<file path="src/rtl/alu_pkg.sv">
// Shared types and constants for the 6502 ALU core and its decimal-adjust stage.
package alu_pkg;

  typedef enum logic [2:0] {
    SUM = 3'd0,
    AND = 3'd1,
    OR  = 3'd2,
    EOR = 3'd3,
    SR  = 3'd4
  } alu_op_t;

  typedef enum logic {
    IDLE   = 1'b0,
    ADJUST = 1'b1
  } alu_state_t;

  localparam logic [7:0] BCD_LOW_FIX  = 8'h06;
  localparam logic [7:0] BCD_HIGH_FIX = 8'h60;

  function automatic logic nibble_gt9(input logic [3:0] n);
    return n > 4'd9;
  endfunction

endpackage

</file>
<file path="src/rtl/alu_decimal_adjust.sv">
// Combinational BCD correction applied to a binary ALU sum (DAA for add, DSA for subtract).
module alu_decimal_adjust
  import alu_pkg::*;
(
  input  logic [7:0] bin,
  input  logic       carry,
  input  logic       half_carry,
  input  logic       sub,
  output logic [7:0] result,
  output logic       carry_adj
);

  logic [7:0] lo_res;
  logic       lo_fix;
  logic       hi_fix;

  always_comb begin
    lo_res    = bin;
    lo_fix    = 1'b0;
    hi_fix    = 1'b0;
    result    = bin;
    carry_adj = carry;
    if (sub) begin
      // Borrow-not flags: a missing carry means the nibble borrowed and needs -6.
      lo_fix    = ~half_carry;
      hi_fix    = ~carry;
      lo_res    = lo_fix ? bin - BCD_LOW_FIX : bin;
      result    = hi_fix ? lo_res - BCD_HIGH_FIX : lo_res;
      carry_adj = carry;
    end else begin
      // High-nibble test looks at the value after the low correction has rippled in.
      lo_fix    = half_carry | nibble_gt9(bin[3:0]);
      lo_res    = lo_fix ? bin + BCD_LOW_FIX : bin;
      hi_fix    = carry | nibble_gt9(lo_res[7:4]);
      result    = hi_fix ? lo_res + BCD_HIGH_FIX : lo_res;
      carry_adj = hi_fix;
    end
  end

endmodule

</file>
<file path="src/rtl/alu_core.sv">
// 6502 ALU core: binary SUM/AND/OR/EOR/SR into the adder hold register, with an
// optional one-cycle BCD adjust stage for NMOS-compatible builds.
module alu_core
  import alu_pkg::*;
#(
  parameter int DECIMAL_SUPPORT = 1,
  parameter int WIDTH           = 8
) (
  input  logic             clk,
  input  logic             rst_n,
  input  logic [WIDTH-1:0] a_IN,
  input  logic [WIDTH-1:0] b_IN,
  input  logic             carry_IN,
  input  logic [2:0]       op_IN,
  input  logic             decimal_EN,
  input  logic             decimalSub_EN,
  input  logic             start_EN,
  output logic [WIDTH-1:0] hold_OUT,
  output logic             carry_OUT,
  output logic             overflow_OUT,
  output logic             halfCarry_OUT,
  output logic             valid_OUT,
  output logic             busy_OUT
);

  alu_state_t       state;
  logic [WIDTH-1:0] hold;
  logic             carry_q;
  logic             ovf_q;
  logic             half_q;
  logic             sub_q;
  logic             valid_q;
  logic             busy_q;

  logic [WIDTH-1:0] bin_res;
  logic             bin_c;
  logic             bin_v;
  logic             bin_h;
  logic [WIDTH:0]   sum_full;
  logic [4:0]       sum_low;
  logic             go_adjust;

  logic [WIDTH-1:0] adj_res;
  logic             adj_c;

  assign sum_full = {1'b0, a_IN} + {1'b0, b_IN} + {{WIDTH{1'b0}}, carry_IN};
  assign sum_low  = {1'b0, a_IN[3:0]} + {1'b0, b_IN[3:0]} + {4'b0000, carry_IN};

  always_comb begin
    bin_res = '0;
    bin_c   = 1'b0;
    bin_v   = 1'b0;
    bin_h   = 1'b0;
    case (alu_op_t'(op_IN))
      SUM: begin
        bin_res = sum_full[WIDTH-1:0];
        bin_c   = sum_full[WIDTH];
        bin_h   = sum_low[4];
        bin_v   = ~(a_IN[WIDTH-1] ^ b_IN[WIDTH-1]) & (a_IN[WIDTH-1] ^ sum_full[WIDTH-1]);
      end
      AND: bin_res = a_IN & b_IN;
      OR:  bin_res = a_IN | b_IN;
      EOR: bin_res = a_IN ^ b_IN;
      SR: begin
        bin_res = {carry_IN, a_IN[WIDTH-1:1]};
        bin_c   = a_IN[0];
      end
      default: ;
    endcase
  end

  assign go_adjust = (DECIMAL_SUPPORT != 0) && (op_IN == SUM) && decimal_EN;

  generate
    if (DECIMAL_SUPPORT != 0) begin : g_dec
      alu_decimal_adjust u_adj (
        .bin        (hold),
        .carry      (carry_q),
        .half_carry (half_q),
        .sub        (sub_q),
        .result     (adj_res),
        .carry_adj  (adj_c)
      );
    end else begin : g_nodec
      // ADJUST is unreachable here; pass the hold register through unchanged.
      logic unused_sub;
      assign unused_sub = sub_q;
      assign adj_res    = hold;
      assign adj_c      = carry_q;
    end
  endgenerate

  always_ff @(posedge clk or negedge rst_n) begin
    if (!rst_n) begin
      state   <= IDLE;
      hold    <= '0;
      carry_q <= 1'b0;
      ovf_q   <= 1'b0;
      half_q  <= 1'b0;
      sub_q   <= 1'b0;
      valid_q <= 1'b0;
      busy_q  <= 1'b0;
    end else begin
      valid_q <= 1'b0;
      if (state == IDLE) begin
        if (start_EN) begin
          hold    <= bin_res;
          carry_q <= bin_c;
          ovf_q   <= bin_v;
          half_q  <= bin_h;
          sub_q   <= decimalSub_EN;
          if (go_adjust) begin
            state  <= ADJUST;
            busy_q <= 1'b1;
          end else begin
            valid_q <= 1'b1;
          end
        end
      end else begin
        // Overflow and half-carry keep their binary values through the adjust.
        hold    <= adj_res;
        carry_q <= adj_c;
        valid_q <= 1'b1;
        busy_q  <= 1'b0;
        state   <= IDLE;
      end
    end
  end

  assign hold_OUT      = hold;
  assign carry_OUT     = carry_q;
  assign overflow_OUT  = ovf_q;
  assign halfCarry_OUT = half_q;
  assign valid_OUT     = valid_q;
  assign busy_OUT      = busy_q;

endmodule

</file>
<file path="config.mk">
export PLATFORM = asap7
export DESIGN_NAME = alu_core
export DESIGN_NICKNAME = d
export VERILOG_FILES = /design/src/rtl/alu_pkg.sv /design/src/rtl/alu_decimal_adjust.sv /design/src/rtl/alu_core.sv
export SDC_FILE = /design/constraint.sdc
export NUM_CORES = 1
export LEC_CHECK = 0
export ABC_AREA = 1
export BUFFER_PORTS_ARGS = -buffer_cell BUFx2_ASAP7_75t_R
export CAP_MARGIN = 20
export CELL_PAD_IN_SITES_DETAIL_PLACEMENT = 0
export CELL_PAD_IN_SITES_GLOBAL_PLACEMENT = 1
export CORE_ASPECT_RATIO = 1.5
export CORE_MARGIN = 1
export CORE_UTILIZATION = 48
export CORNER = BC
export CTS_CLUSTER_SIZE = 10
export DETAILED_ROUTE_END_ITERATION = 8
export PLACE_DENSITY = 0.95
export SKIP_CTS_REPAIR_TIMING = 1
export SYNTH_ARGS = -nofsm -noshare
export SYNTH_HDL_FRONTEND = slang
export SYNTH_SLANG_ARGS = --single-unit
</file>
<file path="constraint.sdc">
# times in ps, capacitances in fF
create_clock -name clk -period 540 [get_ports clk]
set_input_delay 54 -clock clk [delete_from_list [all_inputs] [get_ports clk]]
set_output_delay 54 -clock clk [all_outputs]
set_load 5 [all_outputs]
</file>
---- After elaboration in Yosys (flattened, before gate mapping) ----
Index checks and enable logic that the tools add are counted.
storage, ports and cells
  register bits ........................... 15
  bits in latches ......................... 0
  bits in writable memories ............... 0
  memory bits (read-only) ................. 0
  bits of input ports ..................... 25
  output and inout port bits .............. 13
  word-level logic and storage cells ...... 63
  memories kept ........................... 0
cells by class
  add/subtract/negate cells ............... 8
  $mul .................................... 0
  divide/modulo/power cells ............... 0
  order comparisons ....................... 2
  eq/ne operators ......................... 5
  shifts and indexed selects .............. 0
  muxes and demuxes ....................... 23
  bitwise gates (word level) .............. 10
  reductions and logical operators ........ 7
operators with widths
  cell                 count
  $mux 8               7
  $pmux 8 s5           1
  $mux 1               14
  $add 8x8->9          1
  $add 9x1->9          1
  $add 8x3->8 const B  1
  $add 8x7->8 const B  1
  $and 8x8->8          1
  $gt 4x4->1 const B   2
  $or 8x8->8           1
  $sub 8x3->8 const B  1
  $sub 8x7->8 const B  1
  $xor 8x8->8          1
  $eq 3x2->1 const B   2
  $reduce_and 2->1     3
  $add 4x4->5          1
  $add 5x1->5          1
  $reduce_bool 2->1    2
  $eq 3x1->1 const B   1
  $eq 3x3->1 const B   1
  $logic_not 3->1      1
  $ne 2x2->1 const B   1
  $not 1->1            2
  $or 1x1->1           2
  other kinds (4)      5

---- Longest topological paths before layout ----
Gate-level depths: netlist (run 1).
  depth after elaboration ................. 8
  mapped depth ............................ 11
  depth with buffers taken out ............ 10

---- Modules after synthesis ----
A second synthesis (run 1) with hierarchy kept.
second synthesis, totals
  cell total of the unflattened synthesis .. 267
  area, all modules ....................... 30.589 um2
by module, submodules not included
  module              times used  cells each  area each (um2)  sequential area each (um2)
  alu_core            1           199         23.547           5.686
  alu_decimal_adjust  1           68          7.042            0.000

---- Worst setup path after synthesis (run 1) ----
No wires, ideal clock.
  path type ............................... input -> register
  start ................................... input b_IN[0]
  end ..................................... register hold[4] (netlist: hold_OUT[4])
  library setup time ...................... 14.9 ps
  arrival time ............................ 190.1 ps
  data required time ...................... 525.1 ps
  slack ................................... 335.1 ps
  stages on the path ...................... 10
  buffers on the path ..................... 0
  path through ............................ FAx1 INVx1 AND2x2 OA21x2 FAx1 INVx1 OAI21x1 AO21x1 AOI21x1 AO22x1
between the ends
  word-level cells in the longest chain between the ends .. 5
ends and longest elaborated chain
  item                  RTL line         text
  from (decl)           alu_core.sv:12   input logic [WIDTH-1:0] b_IN,
  $add 8x8->9           alu_core.sv:46   assign sum_full = {1'b0, a_IN} + {1'b0, b_IN} + {{WIDTH{1'b0}}, carry_IN};
  $add 9x1->9           alu_core.sv:46
  $pmux 8 s5            alu_core.sv:54   case (alu_op_t'(op_IN))
  $mux 8                alu_core.sv:106  if (start_EN) begin
  $mux 8                alu_core.sv:105  if (state == IDLE) begin
  to (signal assigned)  alu_core.sv:107  hold <= bin_res;
  to (signal assigned)  alu_core.sv:121  hold <= adj_res;
  to (decl)             alu_core.sv:27   logic [WIDTH-1:0] hold;
Every way passes these cells. The select of a mux whose other input is x is not followed.
A chain may end at the register's enable or synchronous reset.

---- Worst setup path after layout (run 1) ----
  start ................................... register hold[1] (netlist: hold_OUT[1])
  end ..................................... register hold[5] (netlist: hold_OUT[5])
between the ends
  word-level cells in the longest chain between the ends .. 8
  elaborated cells on any way between the ends .. 14
  classes of those cells .................. 4 x add/sub; 2 x order compare; 6 x mux; 2 x bitwise
ends and longest elaborated chain
  item                                                 RTL line                  text
  branches (longest 6 deep; another with $add 8x3->8)  --
  $mux 8 (*)                                           alu_decimal_adjust.sv:23  if (sub) begin
  $mux 8 (*)                                           alu_core.sv:105
Every way passes the cells marked *.

==> metrics.md, run 1 <==
| Metric | Value |
|---|---|
| Overflow after GRT | `0` |
| Wirelength per Cell | `1.488 um` |
| Area contributors post-synth | `DFFASRHQNx1 19%, NAND2x1 8.7%, OAI21x1 7.8%` |
| Final period util | `42.88%` |
| Crit. End Element | `register` |
| Port bufs | `37` |
| Clock sink count | `15` |
| Setup violation total in the final timing report | `0` |
| Fin. Hold Viols | `0` |
| Worst-case clock skew | `3.036 ps` |
| Clock Pin Slew Worst Setup and Hold Paths | `21 ps` |
| Non-Filler Instances | `381` |
| Pleak | `0.01933 uW` |
| Initial core utilization | `approximately half` |
| VDD IR-drop max | `1.233 mV` |
| Crit path kind | `register to register` |
| GR Layer Usage M3 | `17.29%` |
| Worst path cell trace | `NAND2x2 -> NAND2x2 -> XOR2x1 -> AOI21x1 -> OAI21x1 -> AND2x2 -> OAI21x1 -> NAND2x2` |
| Drt pass-1 iters | `2` |
| Largest net degree at the start of global routing | `16` |
| Critical Path Source Type | `register` |
| Clk Tree Root Cell | `BUFx2` |
| Num CTS Buffers | `3` |
| Critical path fanouts, max | `8` |
| Cell variety after synth | `38` |
| M2 usage | `14.94%` |
| Fin. max-slew vios | `0` |
| Hold crit path type | `input port to async pin` |
| DR DRC count | `0` |
| Clock Tree Buf Depth | `2` |
| Tmin final | `231.6 ps` |
| Antenna Violating Nets Remaining | `0` |
| Vias per cell | `6.058` |
| Grt peak-use layer | `M3` |
| Share of cells above drive strength 1 | `between 30% and 40%` |
| Sequential area share after synthesis | `18.90%` |
| CTS tree | `done` |
| Antenna fix cells | `0` |
| M4 Use GR | `1.515%` |
| WP data arrival | `~250 ps` |
| FF+latch count, synth | `15` |
| Area of the core | `60.73 sq um` |
| Synth Instances | `between 200 and 300` |
| Synth Warn # | `1` |
| Top delay family on crit path | `simple AND/OR/NAND/NOR gates` |
| Clk Latency, worst-skew pair | `approximately 33 ps` |
| Vias in the first global route | `~2.2k` |
| Hpwl dp | `502.2 um` |
| Critical Path RT | `559 ps` |
| Slew of the pin with the lowest slew margin | `~73 ps` |
| Fillers | `355` |
| Number of max-cap violations | `0` |
| Yosys top cell area share | `18.90%` |
| Worst rel slew slack | `77.20%` |
| Total Routed Length | `567 um` |
| Status | `finished clean` |
| Area Growth Syn to Fin | `15.65%` |
| Synth Area per Inst | `0.1149 sq um` |
| Slowest stage delay, CP | `65 ps` |
| Mapped Area | `between 30 and 40 sq um` |
| Total GRT Usage | `7.488%` |
| Slowest-stage cell, CP | `DFFASRHQNx1` |
| Rows | `35` |
| Die Ht | `between 10 and 15 um` |
| Most frequent CP cell | `NAND2x2` |
| Cell accounting for the most synthesized area | `DFFASRHQNx1` |
| WP buf/inv | `0` |
| PwrDens | `approximately 5600 mW/mm^2` |
| Via Count | `between 2k and 2.5k` |
| Final nets | `340` |
| Placed insts | `377` |
| First DRT Iteration DRCs | `53` |
| First-pass GRT wire length | `roughly 960 um` |
| Routability cong. | `0.5559` |
| Unrepaired setup endpoints after global routing | `no` |
| I/O Pins | `38` |
| CTS H-tree depth | `1` |
| DIE AREA | `98.99 sq um` |
| Setup TNS | `0 ps` |
| Worst hold margin | `22.35 ps` |
| Fmax | `4318 MHz` |
| Die X | `8.464 um` |
[per-stage QoR]
stage	total power (uW)	cell area (sq um)	util (%)	setup WS (ps)
2_1_floorplan	150.2	30.71	-	335.1
3_3_place_gp	163.2	34.35	56.57	308.8
3_5_place_dp	163.9	34.35	56.57	306.8
4_1_cts	197.5	34.80	57.31	310.5
5_1_grt	204.1	34.80	57.31	301.4
6_report	196.5	34.80	57.31	308.4
[worst register-to-register path, stage by stage (launching register included)]
cell	delay (ps)
DFFASRHQNx1	65
NAND2x2	24
NAND2x2	23
XOR2x1	25
AOI21x1	20
OAI21x1	24
AND2x2	19
OAI21x1	10
NAND2x2	10
[synth_stat cells]
| cell | n |
|---|---|
| XOR2x1 | 1 |
| OA22x2 | 2 |
| BUFx8 | 2 |
| OR2x2 | 3 |
| NAND2x1 | 30 |
| AO21x1 | 22 |
| OA211x2 | 5 |
| OR4x1 | 1 |
| OR3x1 | 1 |
| NOR3x1 | 3 |
| DFFASRHQNx1 | 15 |
| BUFx6f | 1 |
| FAx1 | 3 |
| NOR2x1 | 17 |
| XOR2x2 | 6 |
| INVx1 | 38 |
| OAI22x1 | 2 |
| AO221x1 | 2 |
| AO32x1 | 1 |
| INVx3 | 3 |
| AND3x1 | 11 |
| NAND2x2 | 5 |
| BUFx12f | 2 |
| AOI221x1 | 1 |
| NAND3x1 | 4 |
| AOI21x1 | 16 |
| BUFx2 | 1 |
| AO22x1 | 6 |
| OAI21x1 | 20 |
| OA21x2 | 10 |
| AOI211x1 | 1 |
| TIEHIx1 | 1 |
| AND4x2 | 1 |
| NOR2x2 | 2 |
| INVx2 | 5 |
| AND2x4 | 1 |
| AND2x2 | 16 |
| MAJx2 | 1 |
[cell type report]
class / count / area, sq um / share of cell area, %
Clock buffer: 4 / 0.4520 / 1.299
Inverter: 46 / 2.172 / 6.242
Multi-Input combinational cell: 194 / 21.10 / 60.62
Sequential cell: 15 / 5.686 / 16.34
Tap cell: 70 / 2.041 / 5.865
Tie cell: 15 / 0.6561 / 1.885
Timing Repair Buffer: 37 / 2.697 / 7.750
[cells in the final DEF (no fill, tap or decap), types with 3 or more instances in the layout]
cell / instances
INVx3: 3
XOR2x2: 6
OR2x2: 3
INVx2: 5
OA21x2: 10
OA211x2: 5
NAND2x1: 30
AND3x1: 11
AOI21x1: 16
BUFx2: 40
TIEHIx1: 15
OAI21x1: 20
NOR2x1: 17
AND2x2: 16
AO22x1: 6
NAND2x2: 5
DFFASRHQNx1: 15
FAx1: 3
AO21x1: 22
INVx1: 38
NOR3x1: 3
NAND3x1: 4
[registers in the layout, indices dropped and copies added, names as in the netlist]
signal and flops:
hold_OUT 8, busy_OUT 1, carry_OUT 1, halfCarry_OUT 1, overflow_OUT 1, state 1
sub_q 1, valid_OUT 1
[path summary, 6_finish.rpt]
check,startpoint,end,slack (ps),depth (start not counted)
worst min-delay path,rst_n,hold_OUT[1],22,1
min in group clk,start_EN,valid_OUT,37,2
max in group asynchronous,rst_n,overflow_OUT,504,1
worst min register to register,overflow_OUT,overflow_OUT,40,1
worst max register to register,hold_OUT[1],hold_OUT[5],308,8
worst max-delay path,hold_OUT[1],hold_OUT[5],308,8
[power by group]
group | switching (uW) | internal (uW) | total [uW]
registers | 9.57 | 37.3 | 46.9
logic | 68.2 | 47.6 | 116
clock network | 13.9 | 19.9 | 33.8
total | 91.6 | 105 | 197
[logic make-up after synthesis]
logic type / share of synthesized area [%]
AO/OA/AOI/OAI: 32.85
XOR/XNOR: 3.779
adder cells (fa/ha/maj): 2.471
buffers and inverters: 10.85
flip-flops: 18.90
other: 0.1453
AND/OR/NAND/NOR: 31.01
[metal layers]
layer | vias to the layer above | wire length (um)
M5 | 0 | 22
M2 | 1239 | 183
M3 | 105 | 314
M6 | 0 | 0
M1 | 943 | -
M7 | - | 0
M4 | 21 | 46
Note: power is estimated with default switching activity, not from simulation.
==> run 2, diff against run 1 <==
- CORE_UTILIZATION: 48 -> 44
- PLACE_DENSITY: 0.95 -> 0.92
- clock period: 540 -> 230 ps (I/O delays scaled with it)
==> run 2 against run 1 <==
Against the previous run:
- sequential power grew 120%
- count of clock-buffer cells in the layout is the same
- via count grew 0.69%
- die area grew 7.2%
- combinational power grew 150%
- clock power grew 140%
- critical path depth shrank 1
- non-clock buffer count grew 7
==> metrics.md, run 2 (same netlist as run 1, synthesis figures left out) <==
| Metric | Value |
|---|---|
| Slew of the pin with the lowest slew margin | `61.45 ps` |
| Antenna Violating Nets Remaining | `0` |
| Slowest stage delay, CP | `63 ps` |
| R2R Setup Slk | `about 17 ps` |
| Clk Latency, worst-skew pair | `33 ps` |
| First DRT Iteration DRCs | `28` |
| Die X | `8.752 um` |
| Area of the core | `66.89 sq um` |
| Share of cells above drive strength 1 | `33.96%` |
| Crit. End Element | `register` |
| Most frequent cells in the layout | `41 x BUFx2, 38 x INVx1, 30 x NAND2x1` |
| Critical Path Source Type | `register` |
| Largest net degree at the start of global routing | `16` |
| PwrDens | `13,300 mW/mm^2` |
| Slowest-stage cell, CP | `DFFASRHQNx1` |
| Final period util | `92.73%` |
| Fmax | `4689 MHz` |
| Drt pass-1 iters | `3` |
| WP data arrival | `233 ps` |
| Multi-input gate area | `21.10 sq um` |
| Pleak | `0.01993 uW` |
| Reg area | `about 5.7 sq um` |
| Worst-case clock skew | `3.032 ps` |
| Setup TNS | `0 ps` |
| Hpwl dp | `518.9 um` |
| Clock Pin Slew Worst Setup and Hold Paths | `22 ps` |
| Final nets | `between 300 and 400` |
| Tmin final | `between 200 and 250 ps` |
| R2R Path End | `hold_OUT[5]` |
| Setup violation total in the final timing report | `0` |
| Port bufs | `37` |
| Die Ht | `12.13 um` |
| Placed insts | `387` |
| Antenna fix cells | `0` |
| DR DRC count | `0` |
| Non-Filler Instances | `392` |
| Via Count | `2,324` |
| Vias per cell | `5.929` |
| Vias in the first global route | `2,298` |
| Number of max-cap violations | `0` |
| Fin area | `35.52 sq um` |
| Area Growth Syn to Fin | `18.02%` |
| Number of flip-flops in the largest register | `8` |
| Placed Area | `34.99 sq um` |
| I/O Pins | `38` |
| Clock sink count | `15` |
| Initial core utilization | `44.99%` |
| Total GRT Usage | `approximately 7%` |
| Fillers | `373` |
| Worst path cell trace | `OAI21x1 -> NOR3x1 -> XOR2x2 -> AO21x1 -> OA21x2 -> OAI21x1 -> NAND2x2` |
| Crit path kind | `register to register` |
| CTS tree | `done` |
| First-pass GRT wire length | `about 1000 um` |
| Clock Tree Buf Depth | `2` |
| Overflow after GRT | `0` |
| Clk Tree Root Cell | `BUFx2` |
| Commonest non-fill, non-tap cell in the layout | `BUFx2` |
| Status | `finished clean` |
| CTS H-tree depth | `1` |
| Total Routed Length | `590 um` |
| Critical path fanouts, max | `5` |
| Unrepaired setup endpoints after global routing | `no` |
| Fin. Hold Viols | `0` |
| R2r worst-path depth | `7` |
| Rows | `37` |
| Most frequent CP cell | `OAI21x1` |
| Wirelength per Cell | `about 1.5 um` |
| Num CTS Buffers | `3` |
| VDD IR-drop max | `3.025 mV` |
| Routability cong. | `0.5534` |
| Finished Core Util | `a little over half` |
| Hold crit path type | `input port to async pin` |
| Fin. max-slew vios | `0` |
| Critical Path RT | `250 ps` |
| Worst rel slew slack | `80.80%` |
| DIE AREA | `106.1 sq um` |
| Crit Reg-Reg Startpoint | `hold_OUT[2]` |
[run 2: worst max-delay path by stage]
stage                 from           to  slack (ps)  cells after the start
2_1_floorplan  hold_OUT[2]  hold_OUT[5]          27                      8
3_3_place_gp   hold_OUT[3]  hold_OUT[5]          21                      8
3_5_place_dp   hold_OUT[2]  hold_OUT[5]          22                      7
4_1_cts        hold_OUT[2]  hold_OUT[5]          18                      7
5_1_grt        hold_OUT[2]  hold_OUT[7]           7                      8
6_report       hold_OUT[2]  hold_OUT[5]          17                      7
[run 2: power by group]
part	internal (uW)	total, uW	switching [uW]
sequential	87.5	103	15.4
combinational	118	288	171
clock	46.9	81.1	34.2
total	252	472	220
[run 2: layout make-up]
| type | instances | share of cell area [%] |
|---|---|---|
| timing repair buffer | 44 | 9.277 |
| clock buffer | 4 | 1.273 |
| inverter | 46 | 6.117 |
| tie | 15 | 1.847 |
| multi-input combinational | 194 | 59.40 |
| sequential | 15 | 16.01 |
| tap | 74 | 6.076 |
[run 2: stage by stage]
| stage | worst slack [ps] | total power [uW] | hold slack (ps) |
|---|---|---|---|
| final | 16.72 | 472.2 | 2.886 |
| after global routing | 7.101 | 488.6 | 3.046 |
| after CTS | 18.14 | 473.8 | -7.072 |
| after detailed placement | 21.63 | 393.6 | 28.60 |
| after global placement | 21.11 | 390.9 | 28.33 |
| after floorplan | 26.52 | 352.5 | 6.097 |
[run 2: metal layers]
| layer | routed length [um] | track usage [%] | up-vias |
|---|---|---|---|
| M5 | 17 | 1.812 | 0 |
| M6 | 0 | 0 | 0 |
| M7 | 0 | 0 | - |
| M3 | 337 | 16.90 | 92 |
| M4 | 33 | 1.005 | 23 |
| M2 | 201 | 13.85 | 1252 |
| M1 | - | - | 957 |
[run 2: worst max-delay path: cells and delay by family, from the launching register on]
kind / cells / cell delay [ps]
AOI/OAI and AO/OA: 4 / 68
DFF: 1 / 63
xor gates and xnor gates: 1 / 35
and+or+nand+nor: 2 / 33
==> run 3, diff against run 2 <==
- ABC_AREA: 1 -> default
- CORE_UTILIZATION: 44 -> 45
- PLACE_DENSITY: 0.92 -> 0.93
==> run 3 against run 2 <==
Against the previous run:
- sequential cell count is the same
- power shrank 12%
- sequential share of layout area shrank 0.085 points
- clock skew shrank 0.56 ps
- area after synthesis grew 0.68%
- combinational power shrank 8.7%
- via count grew 13%
- routed wire length grew 14%
- critical path type unchanged
- critical endpoint unchanged
- highest routed layer unchanged
==> metrics.md, run 3 <==
| Metric | Value |
|---|---|
| Clock network fraction of total power | `around an eighth` |
| Die Ht | `12.05 um` |
| Cell variety after synth | `34` |
| Initial core utilization | `between 40% and 50%` |
| Antenna Violating Nets Remaining | `0` |
| Num CTS Buffers | `3` |
| Synth Warn # | `1` |
| Total GRT Usage | `between 7 and 8%` |
| Routability cong. | `0.5262` |
| Overflow after GRT | `0` |
| DR DRC count | `0` |
| Critical Path Source Type | `register` |
| Worst rel slew slack | `roughly 78%` |
| Pleak | `between 0.02 and 0.025 uW` |
| FF+latch count, synth | `15` |
| Sw power | `roughly 180 uW` |
| WP data arrival | `about 240 ps` |
| Pint | `roughly 240 uW` |
| Area Growth Syn to Fin | `17.85%` |
| Mapped Area | `30.30 sq um` |
| Finished Core Util | `a little under three fifths` |
| Largest net degree at the start of global routing | `16` |
| Wirelength per Cell | `between 1.5 and 2 um` |
| Clk Tree Root Cell | `BUFx2` |
| Clk Latency, worst-skew pair | `approximately 32 ps` |
| Tmin final | `216.6 ps` |
| Hpwl dp | `roughly 560 um` |
| Via Count | `2,619` |
| Unrepaired setup endpoints after global routing | `no` |
| Vias per cell | `6.803` |
| Drt pass-1 iters | `4` |
| Synth cell count leaders | `30 x INVx1, 25 x AND3x1, 22 x AO21x1, 18 x OA21x2, 17 x BUFx2` |
| Seq pwr share | `24.0%` |
| First-pass GRT wire length | `1120 um` |
| I/O Pins | `38` |
| Sequential area share after synthesis | `between 10% and 20%` |
| Cell accounting for the most synthesized area | `DFFASRHQNx1` |
| Synth Instances | `263` |
| Status | `finished clean` |
| Fmax | `4616 MHz` |
| Most frequent cells in the layout | `42 x BUFx2, 30 x INVx1, 25 x AND3x1` |
| Number of max-cap violations | `0` |
| Clock Pin Slew Worst Setup and Hold Paths | `19 ps` |
| Critical path fanouts, max | `6` |
| Setup TNS | `0 ps` |
| Crit. End Element | `register` |
| Commonest non-fill, non-tap cell in the layout | `BUFx2` |
| Fin. max-slew vios | `0` |
| Port bufs | `37` |
| Fillers | `371` |
| Final period util | `94.19%` |
| CTS tree | `done` |
| Area contributors post-synth | `DFFASRHQNx1 19%, AND3x1 7.2%, AO21x1 6.4%` |
| Main synth FF type | `DFFASRHQNx1` |
| Hold crit path type | `input port to register` |
| VDD IR-drop max | `2.457 mV` |
| PwrDens | `11,660 mW/mm^2` |
| Cell with the most instances after synthesis | `INVx1` |
| Async set-reset flop share out of synthesis | `100.0%` |
| Total Routed Length | `671 um` |
| Final nets | `342` |
| Area of the core | `64.56 sq um` |
| Critical Path RT | `~260 ps` |
| Yosys top cell area share | `18.77%` |
| Number of flip-flops in the largest register | `8` |
| DIE AREA | `104.8 sq um` |
| Slew of the pin with the lowest slew margin | `69.28 ps` |
| Rows | `36` |
| Share of cells above drive strength 1 | `between 40% and 50%` |
| Logic pwr share | `63.1%` |
| Crit path kind | `register to register` |
| Antenna fix cells | `0` |
| First DRT Iteration DRCs | `59` |
| Switching Share | `42.32%` |
| Synth Area per Inst | `0.1152 sq um` |
| Die X | `8.699 um` |
| Worst-case clock skew | `2.470 ps` |
| Setup violation total in the final timing report | `0` |
| Fin. Hold Viols | `0` |
| Vias in the first global route | `2,521` |
| Clock Tree Buf Depth | `2` |
| Clock sink count | `15` |
| CTS H-tree depth | `1` |
[run 3: cell types whose count changed in the layout (fill, tap and decap cells not counted), sizes merged, moves of 8 or more]
cell / before / now
XNOR2: 0 / 9
INV: 46 / 30
OAI21: 20 / 4
OR3: 1 / 11
AND3: 11 / 25
AND2: 17 / 8
BUF: 48 / 57
AOI21: 16 / 7
NAND2: 35 / 8
OA21: 10 / 18
OA211: 5 / 16
[run 3: cell families after synthesis]
kind of cell    Yosys count  share of synthesized area [%]
compound gates           88                          33.40
xor+xnor                 17                          8.999
fa+ha+maj                 6                          3.321
buf+inv                  51                          9.865
flops                    15                          18.77
other cells               1                         0.1444
simple gates             85                          25.51
[run 3: routing by layer]
layer / wire length, um / up-vias / global-route usage, %
M5: 19 / 0 / 2.298
M7: 0 / - / 0
M6: 0 / 0 / 0
M2: 212 / 1412 / 15.37
M1: - / 1029 / -
M3: 381 / 160 / 18.87
M4: 57 / 18 / 1.523
[run 3: power groups by stage]
stage / Sequential (uW) / Clock, uW / Combinational (uW)
floorplan: 93.7 / 0 / 223
global placement: 102 / 0 / 260
detailed placement: 102 / 0 / 261
CTS: 100 / 54.1 / 262
global route: 101 / 57.7 / 273
finish: 100 / 53.8 / 263
[run 3: path summary, 6_finish.rpt]
kind | slack, ps | from | endpoint | cells past startpoint
max reg2reg | 13 | hold_OUT[1] | hold_OUT[5] | 6
min | 1 | decimal_EN | state | 2
min reg2reg | 39 | hold_OUT[0] | hold_OUT[0] | 1
min in group asynchronous | 4 | rst_n | hold_OUT[1] | 2
max | 13 | hold_OUT[1] | hold_OUT[5] | 6
max in group asynchronous | 212 | rst_n | state | 2
[run 3: final cells by class]
class,count,area (sq um),area share [%]
multi-input combinational,196,21.58,60.43
tap,72,2.100,5.880
inverter,30,1.312,3.675
sequential,15,5.686,15.92
timing repair buffer,53,4.082,11.43
tie,15,0.6561,1.837
clock buffer,4,0.2916,0.8167
[run 3: through the flow]
stage	std cells	setup WS (ps)	area, sq um	power [uW]	hold slack, ps
2_1_floorplan	277	29.01	30.91	316.2	6.097
3_5_place_dp	380	11.00	35.34	363.5	27.58
4_1_cts	384	15.04	35.63	416.1	-6.794
3_3_place_gp	380	11.20	35.34	362.2	27.34
5_1_grt	385	7.651	35.71	431.5	0.04729
6_report	385	13.36	35.71	416.5	1.065
[run 3: critical path, stage by stage, from the launching register on]
cell,delay (ps)
DFFASRHQNx1,56
AOI211x1,39
XNOR2x2,29
AND3x1,14
OR4x1,25
OA211x2,26
AO221x1,22
